==> config.mk <==
export PLATFORM = ihp-sg13g2
export DESIGN_NAME = alu_muldiv_flat
export DESIGN_NICKNAME = d
export VERILOG_FILES = /design/src/rtl/alu_muldiv_if.sv /design/src/rtl/alu_muldiv.sv /design/src/flat_wrapper.sv
export SDC_FILE = /design/constraint.sdc
export NUM_CORES = 2
export LEC_CHECK = 0
export BUFFER_PORTS_ARGS = -buffer_cell sg13g2_buf_2
export CORE_MARGIN = 20
export CORE_UTILIZATION = 25
export CTS_BUF_LIST = sg13g2_buf_16
export CTS_CLUSTER_SIZE = 6
export DETAILED_ROUTE_END_ITERATION = 10
export SLEW_MARGIN = 20
export SYNTH_ARGS = -nofsm -noshare
export SYNTH_HDL_FRONTEND = slang
export SYNTH_SLANG_ARGS = --single-unit
==> constraint.sdc <==
create_clock -name i_clk -period 7.23 [get_ports i_clk]
set_input_delay 0.723 -clock i_clk [delete_from_list [all_inputs] [get_ports i_clk]]
set_output_delay 0.723 -clock i_clk [all_outputs]
set_load 0.01 [all_outputs]
==> src/rtl/alu_muldiv_if.sv <==
// Request/response bundle for alu_muldiv.
// Ports: request i_valid/i_A/i_B/i_mode with o_ready for acceptance.
//        Response o_valid pulse with o_result, o_zero and o_div_by_zero.
interface alu_muldiv_if #(
  parameter int DATA_WIDTH = 32,
  parameter int MODE_WIDTH = 6
);
  logic                  i_valid;
  logic                  o_ready;
  logic [DATA_WIDTH-1:0] i_A;
  logic [DATA_WIDTH-1:0] i_B;
  logic [MODE_WIDTH-1:0] i_mode;
  logic                  o_valid;
  logic [DATA_WIDTH-1:0] o_result;
  logic                  o_zero;
  logic                  o_div_by_zero;

  modport master (
    output i_valid, i_A, i_B, i_mode,
    input  o_ready, o_valid, o_result, o_zero, o_div_by_zero
  );

  modport slave (
    input  i_valid, i_A, i_B, i_mode,
    output o_ready, o_valid, o_result, o_zero, o_div_by_zero
  );
endinterface

==> src/rtl/alu_muldiv.sv <==
// MIPS-style ALU with HI/LO registers and iterative multiply/divide.
// Latency: single-cycle ops 1 edge; MULT/MULTU/DIV/DIVU DATA_WIDTH+1 edges.
// Backpressure: o_ready low while mul/div iterates; requests then are dropped.
// Ports: i_clk, i_rst_n (async active-low), bus (alu_muldiv_if.slave).
module alu_muldiv #(
  parameter int DATA_WIDTH = 32,
  parameter int MODE_WIDTH = 6
) (
  input logic         i_clk,
  input logic         i_rst_n,
  alu_muldiv_if.slave bus
);
  localparam int W  = DATA_WIDTH;
  localparam int SW = $clog2(DATA_WIDTH);
  typedef logic [MODE_WIDTH-1:0] mode_t;

  localparam mode_t OP_SLL   = mode_t'(6'b000000);
  localparam mode_t OP_SRL   = mode_t'(6'b000010);
  localparam mode_t OP_SRA   = mode_t'(6'b000011);
  localparam mode_t OP_MFHI  = mode_t'(6'b010000);
  localparam mode_t OP_MTHI  = mode_t'(6'b010001);
  localparam mode_t OP_MFLO  = mode_t'(6'b010010);
  localparam mode_t OP_MTLO  = mode_t'(6'b010011);
  localparam mode_t OP_MULT  = mode_t'(6'b011000);
  localparam mode_t OP_MULTU = mode_t'(6'b011001);
  localparam mode_t OP_DIV   = mode_t'(6'b011010);
  localparam mode_t OP_DIVU  = mode_t'(6'b011011);
  localparam mode_t OP_ADD   = mode_t'(6'b100000);
  localparam mode_t OP_ADDU  = mode_t'(6'b100001);
  localparam mode_t OP_SUB   = mode_t'(6'b100010);
  localparam mode_t OP_SUBU  = mode_t'(6'b100011);
  localparam mode_t OP_AND   = mode_t'(6'b100100);
  localparam mode_t OP_OR    = mode_t'(6'b100101);
  localparam mode_t OP_XOR   = mode_t'(6'b100110);
  localparam mode_t OP_NOR   = mode_t'(6'b100111);
  localparam mode_t OP_SLT   = mode_t'(6'b101000);
  localparam mode_t OP_SLTU  = mode_t'(6'b101001);
  localparam logic [SW-1:0] LAST_CNT = SW'(W - 1);

  typedef enum logic [1:0] {IDLE, MUL, DIV} state_t;
  state_t state, state_nxt;

  logic [W-1:0]  hi, lo, result_q, acc_hi, acc_lo, opnd, a_save;
  logic          valid_q, zero_q, dbz_q, dbz, neg_hi, neg_lo;
  logic [SW-1:0] cnt;

  logic [W-1:0]  a, b, alu_res, a_mag, b_mag;
  logic [SW-1:0] shamt;
  logic          accept, is_mul, is_div, is_sgn, a_neg, b_neg, last;

  assign a      = bus.i_A;
  assign b      = bus.i_B;
  assign shamt  = b[SW-1:0];
  assign accept = bus.i_valid && bus.o_ready;
  assign last   = (cnt == LAST_CNT);

  assign bus.o_ready       = (state == IDLE);
  assign bus.o_valid       = valid_q;
  assign bus.o_result      = result_q;
  assign bus.o_zero        = zero_q;
  assign bus.o_div_by_zero = dbz_q;

  // Decode; anything not listed yields all ones and leaves HI/LO alone.
  always_comb begin
    alu_res = '1;
    is_mul  = 1'b0;
    is_div  = 1'b0;
    is_sgn  = 1'b0;
    case (bus.i_mode)
      OP_ADD, OP_ADDU: alu_res = a + b;
      OP_SUB, OP_SUBU: alu_res = a - b;
      OP_AND:          alu_res = a & b;
      OP_OR:           alu_res = a | b;
      OP_XOR:          alu_res = a ^ b;
      OP_NOR:          alu_res = ~(a | b);
      OP_SLT:          alu_res = {{(W-1){1'b0}}, ($signed(a) < $signed(b))};
      OP_SLTU:         alu_res = {{(W-1){1'b0}}, (a < b)};
      OP_SLL:          alu_res = a << shamt;
      OP_SRL:          alu_res = a >> shamt;
      OP_SRA:          alu_res = $signed(a) >>> shamt;
      OP_MFHI:         alu_res = hi;
      OP_MFLO:         alu_res = lo;
      OP_MTHI, OP_MTLO: alu_res = a;
      OP_MULT:  begin is_mul = 1'b1; is_sgn = 1'b1; end
      OP_MULTU:       is_mul = 1'b1;
      OP_DIV:   begin is_div = 1'b1; is_sgn = 1'b1; end
      OP_DIVU:        is_div = 1'b1;
      default:  alu_res = '1;
    endcase
  end

  // Iterate on magnitudes; signs are reapplied on the final edge.
  assign a_neg = is_sgn && a[W-1];
  assign b_neg = is_sgn && b[W-1];
  assign a_mag = a_neg ? -a : a;
  assign b_mag = b_neg ? -b : b;

  // One iteration. MUL: {acc_hi,acc_lo} is partial product over remaining
  // multiplier bits. DIV: acc_hi is the partial remainder, acc_lo shifts the
  // dividend out at the top and the quotient in at the bottom.
  logic [W:0]   mul_sum, div_trial;
  logic [W-1:0] step_hi, step_lo;
  always_comb begin
    mul_sum   = {1'b0, acc_hi} + (acc_lo[0] ? {1'b0, opnd} : {(W+1){1'b0}});
    div_trial = {acc_hi, acc_lo[W-1]} - {1'b0, opnd};
    if (state == MUL) begin
      step_hi = mul_sum[W:1];
      step_lo = {mul_sum[0], acc_lo[W-1:1]};
    end else if (!div_trial[W]) begin
      step_hi = div_trial[W-1:0];
      step_lo = {acc_lo[W-2:0], 1'b1};
    end else begin
      step_hi = {acc_hi[W-2:0], acc_lo[W-1]};
      step_lo = {acc_lo[W-2:0], 1'b0};
    end
  end

  // Final HI/LO from the last iteration, with sign correction.
  logic [2*W-1:0] prod;
  logic [W-1:0]   fin_hi, fin_lo;
  always_comb begin
    prod = {step_hi, step_lo};
    if (neg_lo) prod = -prod;
    if (state == MUL) begin
      fin_hi = prod[2*W-1:W];
      fin_lo = prod[W-1:0];
    end else if (dbz) begin
      fin_hi = a_save;
      fin_lo = '1;
    end else begin
      fin_hi = neg_hi ? -step_hi : step_hi;
      fin_lo = neg_lo ? -step_lo : step_lo;
    end
  end

  always_ff @(posedge i_clk or negedge i_rst_n) begin
    if (!i_rst_n) state <= IDLE;
    else          state <= state_nxt;
  end

  always_comb begin
    state_nxt = state;
    case (state)
      IDLE: begin
        if (accept && is_mul)      state_nxt = MUL;
        else if (accept && is_div) state_nxt = DIV;
      end
      MUL, DIV: if (last) state_nxt = IDLE;
      default:  state_nxt = IDLE;
    endcase
  end

  always_ff @(posedge i_clk or negedge i_rst_n) begin
    if (!i_rst_n) begin
      hi <= '0; lo <= '0; result_q <= '0; acc_hi <= '0; acc_lo <= '0;
      opnd <= '0; a_save <= '0; cnt <= '0;
      valid_q <= 1'b0; zero_q <= 1'b1; dbz_q <= 1'b0;
      dbz <= 1'b0; neg_hi <= 1'b0; neg_lo <= 1'b0;
    end else begin
      valid_q <= 1'b0;
      if (state == IDLE) begin
        if (accept) begin
          dbz_q <= 1'b0;
          cnt   <= '0;
          if (is_mul || is_div) begin
            // Multiplier / dividend goes in acc_lo, the other operand in opnd.
            acc_hi <= '0;
            acc_lo <= a_mag;
            opnd   <= b_mag;
            neg_lo <= a_neg ^ b_neg;
            neg_hi <= a_neg;
            dbz    <= is_div && (b == '0);
            a_save <= a;
          end else begin
            valid_q  <= 1'b1;
            result_q <= alu_res;
            zero_q   <= (alu_res == '0);
            if (bus.i_mode == OP_MTHI) hi <= a;
            if (bus.i_mode == OP_MTLO) lo <= a;
          end
        end
      end else begin
        acc_hi <= step_hi;
        acc_lo <= step_lo;
        cnt    <= cnt + 1'b1;
        if (last) begin
          hi       <= fin_hi;
          lo       <= fin_lo;
          result_q <= fin_lo;
          zero_q   <= (fin_lo == '0);
          dbz_q    <= dbz;
          valid_q  <= 1'b1;
          cnt      <= '0;
        end
      end
    end
  end
endmodule
==> src/flat_wrapper.sv <==
// flat-port wrapper written by rule: the top's interface ports become plain ports
module alu_muldiv_flat 
#(
  parameter int DATA_WIDTH = 32,
  parameter int MODE_WIDTH = 6
)
  (i_clk, i_rst_n, bus_i_valid, bus_i_A, bus_i_B, bus_i_mode, bus_o_ready, bus_o_valid, bus_o_result, bus_o_zero, bus_o_div_by_zero);
  alu_muldiv_if #(.DATA_WIDTH(DATA_WIDTH), .MODE_WIDTH(MODE_WIDTH)) bus_i ();
  input logic i_clk;
  input logic i_rst_n;
  input wire logic [$bits(bus_i.i_valid)-1:0] bus_i_valid;
  input wire logic [$bits(bus_i.i_A)-1:0] bus_i_A;
  input wire logic [$bits(bus_i.i_B)-1:0] bus_i_B;
  input wire logic [$bits(bus_i.i_mode)-1:0] bus_i_mode;
  output wire logic [$bits(bus_i.o_ready)-1:0] bus_o_ready;
  output wire logic [$bits(bus_i.o_valid)-1:0] bus_o_valid;
  output wire logic [$bits(bus_i.o_result)-1:0] bus_o_result;
  output wire logic [$bits(bus_i.o_zero)-1:0] bus_o_zero;
  output wire logic [$bits(bus_i.o_div_by_zero)-1:0] bus_o_div_by_zero;
  assign bus_i.i_valid = bus_i_valid;
  assign bus_i.i_A = bus_i_A;
  assign bus_i.i_B = bus_i_B;
  assign bus_i.i_mode = bus_i_mode;
  assign bus_o_ready = bus_i.o_ready;
  assign bus_o_valid = bus_i.o_valid;
  assign bus_o_result = bus_i.o_result;
  assign bus_o_zero = bus_i.o_zero;
  assign bus_o_div_by_zero = bus_i.o_div_by_zero;
  alu_muldiv #(.DATA_WIDTH(DATA_WIDTH), .MODE_WIDTH(MODE_WIDTH)) u_core (.i_clk(i_clk), .i_rst_n(i_rst_n), .bus(bus_i));
endmodule
# Word level (Yosys, flattened, before mapping)
# Index checks and enable logic that the tools add are counted.
# op_classes
muxes	55
reduce_logical	27
n_bitwise	5
eq_ne	30
n_lt_le_gt_ge	2
n_addsub	10
shifts	3
# ops
cell	count
32-bit two-way mux	31
32-bit case mux with 14 select lines	1
32-bit negator	4
32-bit logical NOT	3
32-bit < comparator	2
64-bit two-way mux	1
64-bit negator	1
6-bit == test, second input constant	10
6-bit by 5-bit == test with 1-bit output, second input constant	8
32-bit by 33-bit adder with 33-bit output	1
33-bit by 32-bit subtractor with 33-bit output	1
32-bit adder	1
32-bit bitwise AND	1
32-bit inverter	1
32-bit OR	1
32-bit by 5-bit left shift with 32-bit output	1
32-bit by 5-bit >> shifter with 32-bit output	1
32-bit by 5-bit >>> shifter with 32-bit output	1
32-bit subtractor	1
32-bit XOR	1
1-bit two-way mux	15
5-bit two-way mux	3
2-bit OR reduction	7
6-bit by 2-bit == test with 1-bit output, second input constant	2
18 further kinds	33
# totals
inputBits	73
wordCells	147
regBits	237

# Depth between registers and ports, before layout
# logic_depth
ltp_word	10
ltp_mapped	27
mapped_depth_nobuf	18

# Worst setup path after synthesis
# No wires, ideal clock.
# synth_path
path_type	input to register
startpoint	in bus_i_B[9]
endpoint	reg u_core.zero_q, in the netlist u_core.bus.o_zero
path_slack_ps	3728
setup_time_ps	117
arrival_time_ps	3385
cell_stages	25
cell_sequence	buf_8 > xnor2_1 > nand4_1 > nor3_1 > a22oi_1 > a22oi_1 > buf_2 > nand4_1 > buf_2 > a21oi_1 > o21ai_1 > buf_2 > a22oi_1 > buf_2 > o21ai_1 > buf_4 > a21o_1 > buf_4 > a21oi_1 > mux2_1 > a221oi_1 > nand3_1 > nor4_1 > nand3_1 > and2_1
# synth_via
elab_chain_len	7
word_cells_on_any_way	13
# synth_lines
element	line_no	rtl
from (decl)	flat_wrapper.sv:13	input wire logic [$bits(bus_i.i_B)-1:0] bus_i_B;
parallel branches: the longest is 2 deep, another holds 32-bit subtractor	n/a	
32-bit case mux with 14 select lines (*)	alu_muldiv.sv:69	case (bus.i_mode)
32-bit logical NOT (*)	alu_muldiv.sv:177	zero_q <= (alu_res == '0);
1-bit two-way mux (*)	alu_muldiv.sv:165	if (is_mul || is_div) begin
1-bit two-way mux (*)	alu_muldiv.sv:162	if (accept) begin
1-bit two-way mux (*)	alu_muldiv.sv:161	if (state == IDLE) begin
to (signal assigned)	alu_muldiv.sv:177	
to (signal assigned)	alu_muldiv.sv:190	zero_q <= (fin_lo == '0);
to (decl)	alu_muldiv.sv:44	logic valid_q, zero_q, dbz_q, dbz, neg_hi, neg_lo;
# Every way passes the cells marked *. The select of a mux whose other input is x is not followed.
# A chain may end at the register's enable or synchronous reset.

# Worst setup path in the final report
# layout_path
startpoint	reg u_core.opnd[20]
endpoint	reg u_core.hi[31]
# layout_via
elab_chain_len	9
word_cells_on_any_way	15
# layout_lines
element	line_no	rtl
from (decl)	alu_muldiv.sv:43	logic [W-1:0] hi, lo, result_q, acc_hi, acc_lo, opnd, a_save;
from (signal assigned)	alu_muldiv.sv:169	opnd <= b_mag;
33-bit by 32-bit subtractor with 33-bit output or 32-bit two-way mux (tied branches)	alu_muldiv.sv:105, alu_muldiv.sv:104	
32-bit two-way mux or 32-bit by 33-bit adder with 33-bit output (tied branches)	alu_muldiv.sv:109, alu_muldiv.sv:104	
32-bit two-way mux	alu_muldiv.sv:106	if (state == MUL) begin
32-bit negator	alu_muldiv.sv:131	fin_hi = neg_hi ? -step_hi : step_hi;
32-bit two-way mux	alu_muldiv.sv:131	
32-bit two-way mux	alu_muldiv.sv:127	end else if (dbz) begin
32-bit two-way mux (*)	alu_muldiv.sv:124	if (state == MUL) begin
32-bit two-way mux (*)	alu_muldiv.sv:186	if (last) begin
32-bit two-way mux (*)	alu_muldiv.sv:161	
to (signal assigned)	alu_muldiv.sv:187	hi <= fin_hi;
to (decl)	alu_muldiv.sv:43	
# Mark *: on every way between the ends. The rest lies on a longest branch, timed or not. The select of a mux whose other input is x is not followed.

==> impl_metrics.py <==
metrics = {
    "run_status": {
        "status": "complete, no violations",
    },
    "yosys": {
        "syn-num-nets": 4638,
        "syn-cell-area_um2": 55750,
        "syn_inst": 4565,
        "synthFlopType": "dfrbpq_1",
        "synth_comb_area_leader": "simple AND/OR/NAND/NOR gates",
        "synth_mux_area_share_pct": 10.09,
        "synth_cell_types": 40,
        "syn_area_per_cell_um2": 12.21,
        "synth_compound_area_share_pct": 21.81,
        "synth_xor_area_share_pct": 7.812,
        "synth_seq_cells": 237,
        "yosys.area_share.simple_pct": 27.94,
        "yosys_warnings": 1,
        "ys_seq_area_share_pct": 20.83,
    },
    "finish": {
        "layout.nets": 4676,
        "final_common_cell": "o21ai_1",
        "antenna_cells": 0,
        "post-route-util_pct": 25.80,
        "final_cell_mix": "o21ai_1, buf_1, nand2_1",
        "syn_to_final_growth_pct": 2.363,
        "fillers": 15530,
        "drive_above_1_share_pct": 4.346,
    },
    "route": {
        "dr.pass1.iters": 5,
        "routed_wirelength_mm": 176.4,
        "dr_wl_metal3_mm": 78.53,
        "vias": 34930,
        "route.detailed.wl_per_inst_um": 38.33,
        "ant_nets": 0,
        "wl_metal2_mm": 77.32,
        "viasPerCell": 7.591,
        "drt-initial-drc-count": 3163,
        "drc_errors": 0,
        "wl_metal4_mm": 19.90,
    },
    "die": {
        "die-area_um2": 262400,
        "well_tap_count": 0,
        "start_util_pct": 25.21,
        "die_height_um": 512.2,
        "dieWidth_um": 512.2,
        "design.core.area_um2": 221200,
        "rows": 124,
        "io_pins": 109,
    },
    "placement": {
        "hpwl_mm": 146.8,
        "gp_congestion": 0.5726,
        "io_buffers": 108,
    },
    "global_route": {
        "grt_pass1_wl_mm": 253.8,
        "grt_usage_pct": 8.364,
        "antenna_found_initial": 2,
        "grt_pass1_vias": 32680,
        "globalRouteOverflowTotal": 0,
        "grt_max_degree": 9,
    },
    "cts": {
        "cts_buffers": 49,
        "path_clk_slew_ps": 20,
        "cts_resized": 0,
        "cts_root_buf": "buf_16",
        "clk_latency_ps": 290,
        "cts_setup_buffers": 0,
        "holdBufCountCts": 0,
        "ctsLongestPathBuffers": 3,
        "cts.sinks": 237,
        "cts_htree_levels": 3,
        "tritoncts": "done",
    },
    "sta": {
        "fmax_mhz": 204.7,
        "finalSetupTns_ps": 0,
        "finalMaxSlewViolations": 0,
        "setup_viol": 0,
        "skew_ps": 12.99,
        "worstMarginPinSlew_ps": 834.8,
        "fin_crit_sh_pct": 67.57,
        "finalCriticalPeriod_ps": 4886,
        "rsz0062_at_grt": "false",
        "fanout_violations": 0,
        "relSlewSlack_pct": 66.71,
        "finalHoldViolations": 0,
    },
    "critical_path": {
        "crit_end": "u_core.hi[31]$_DFFE_PN0P_",
        "worstPathMaxFanout": 8,
        "reg2reg_from": "u_core.opnd[20]$_DFFE_PN0P_",
        "cp.required_ps": 7380,
        "crit_type": "reg -> reg",
        "endpoint_kind": "flip-flop",
        "r2r_slack_ps": 2340,
        "r2r_end": "u_core.hi[31]$_DFFE_PN0P_",
        "cp_data_arrival_time_ps": 5040,
        "rr_worst_depth": 23,
        "startpoint": "u_core.opnd[20]$_DFFE_PN0P_",
        "critPathLaunchType": "flip-flop",
    },
    "pwr": {
        "p_per_area_nw_per_um2": 176.8,
        "leakage_nw": 10450,
        "vdd_ir_drop_max_v": 0.009160,
        "p_total_w": 0.01009,
    },
    "job": {
        "max_cap_violations": 0,
    },
    "worst_hold_path": {
        "hold_path.class": "reg -> reg",
    },
}
## flip-flops by register name, indices dropped and copies added (netlist names)
name                      flops
u_core.a_save                32
u_core.acc_hi                32
u_core.acc_lo                32
u_core.bus.o_result          32
u_core.hi                    32
u_core.lo                    32
u_core.opnd                  32
u_core.cnt                    5
u_core.state                  2
u_core.bus.o_div_by_zero      1
u_core.bus.o_valid            1
u_core.bus.o_zero             1
u_core.dbz                    1
u_core.neg_hi                 1
u_core.neg_lo                 1
## worst max-delay path, cell delays in order, from the launching register on
cell and delay (ps):
dfrbpq_1 190, buf_1 140, nand2b_1 150, o21ai_1 120, a221oi_1 90, nor3_1 400, o21ai_1 180, and3_1 170
and4_1 130, nor3_2 290, buf_1 260, buf_1 180, buf_1 190, nor4_1 80, a221oi_1 290, nand4_1 450
nor4_2 360, buf_1 220, and3_2 190, nand4_1 160, o21ai_1 160, xor2_1 140, a21oi_1 80, o21ai_1 100
## layout make-up
type                            count  area, um2  share of cell area, %
Timing Repair Buffer              637       4819                  8.445
Multi-Input combinational cell   3555      37720                  66.10
Sequential cell                   237      11610                  20.35
Inverter                          123      684.0                  1.199
Clock inverter                      1      10.89                0.01908
Clock buffer                       49       2223                  3.895
## per-stage QoR
step	setup WS (ps)	instance area (um2)	hold WS, ps	cells
after floorplan	3728	55750	260.5	4565
after global placement	2527	54830	271.1	4552
after detailed placement	2444	54830	276.0	4552
after CTS	2481	57060	282.3	4602
after global routing	2029	57060	292.1	4602
final	2344	57060	281.0	4602
## how the worst min path moves through the flow
stage | cells past startpoint | endpoint | from
2_1_floorplan | 2 | u_core.hi[23]$_DFFE_PN0P_ | u_core.hi[23]$_DFFE_PN0P_
6_report | 2 | u_core.lo[10]$_DFFE_PN0P_ | u_core.lo[10]$_DFFE_PN0P_
3_3_place_gp | 2 | u_core.a_save[16]$_DFFE_PN0P_ | u_core.a_save[16]$_DFFE_PN0P_
5_1_grt | 2 | u_core.a_save[16]$_DFFE_PN0P_ | u_core.a_save[16]$_DFFE_PN0P_
3_5_place_dp | 2 | u_core.a_save[16]$_DFFE_PN0P_ | u_core.a_save[16]$_DFFE_PN0P_
4_1_cts | 2 | u_core.a_save[16]$_DFFE_PN0P_ | u_core.a_save[16]$_DFFE_PN0P_
## Yosys cell counts, drive strengths merged, types with 55 or more instances
master / number / area, um2
buf: 650 / 5735
o21ai: 555 / 5035
nand2: 515 / 3745
nor2: 393 / 2867
a21oi: 334 / 3046
dfrbpq: 237 / 11610
mux2: 203 / 3683
xnor2: 195 / 2830
nand3: 180 / 1633
a221oi: 131 / 1901
nor3: 127 / 1239
inv: 123 / 684.0
nand2b: 106 / 983.4
xor2: 105 / 1524
a22oi: 101 / 1096
nor2b: 87 / 796.5
and2: 86 / 780.2
a21o: 85 / 1080
nand4: 69 / 751.2
or2: 59 / 535.2
nor4: 55 / 664.1
## routing by layer
metal | part of all wire [%] | global-route usage (%) | up-vias
Metal1 | - | - | 16060
Metal2 | 44 | 19.38 | 16660
Metal3 | 45 | 13.38 | 2131
Metal4 | 11 | 1.365 | 86
Metal5 | 0.38 | 0 | -
## where the power goes
| part | switching (W) | total [W] | internal, W |
|---|---|---|---|
| logic | 0.00361 | 0.00565 | 0.00203 |
| registers | 0.000352 | 0.00294 | 0.00259 |
| clock network | 0.000503 | 0.00150 | 0.000986 |
## cells by family after synthesis
| family | Yosys count |
|---|---|
| AO/OA/AOI/OAI | 1206 |
| XOR/XNOR | 300 |
| buffers and inverters | 773 |
| flip-flops | 237 |
| multiplexers | 254 |
| AND/OR/NAND/NOR | 1795 |
Power figures use the tool's default switching activity.
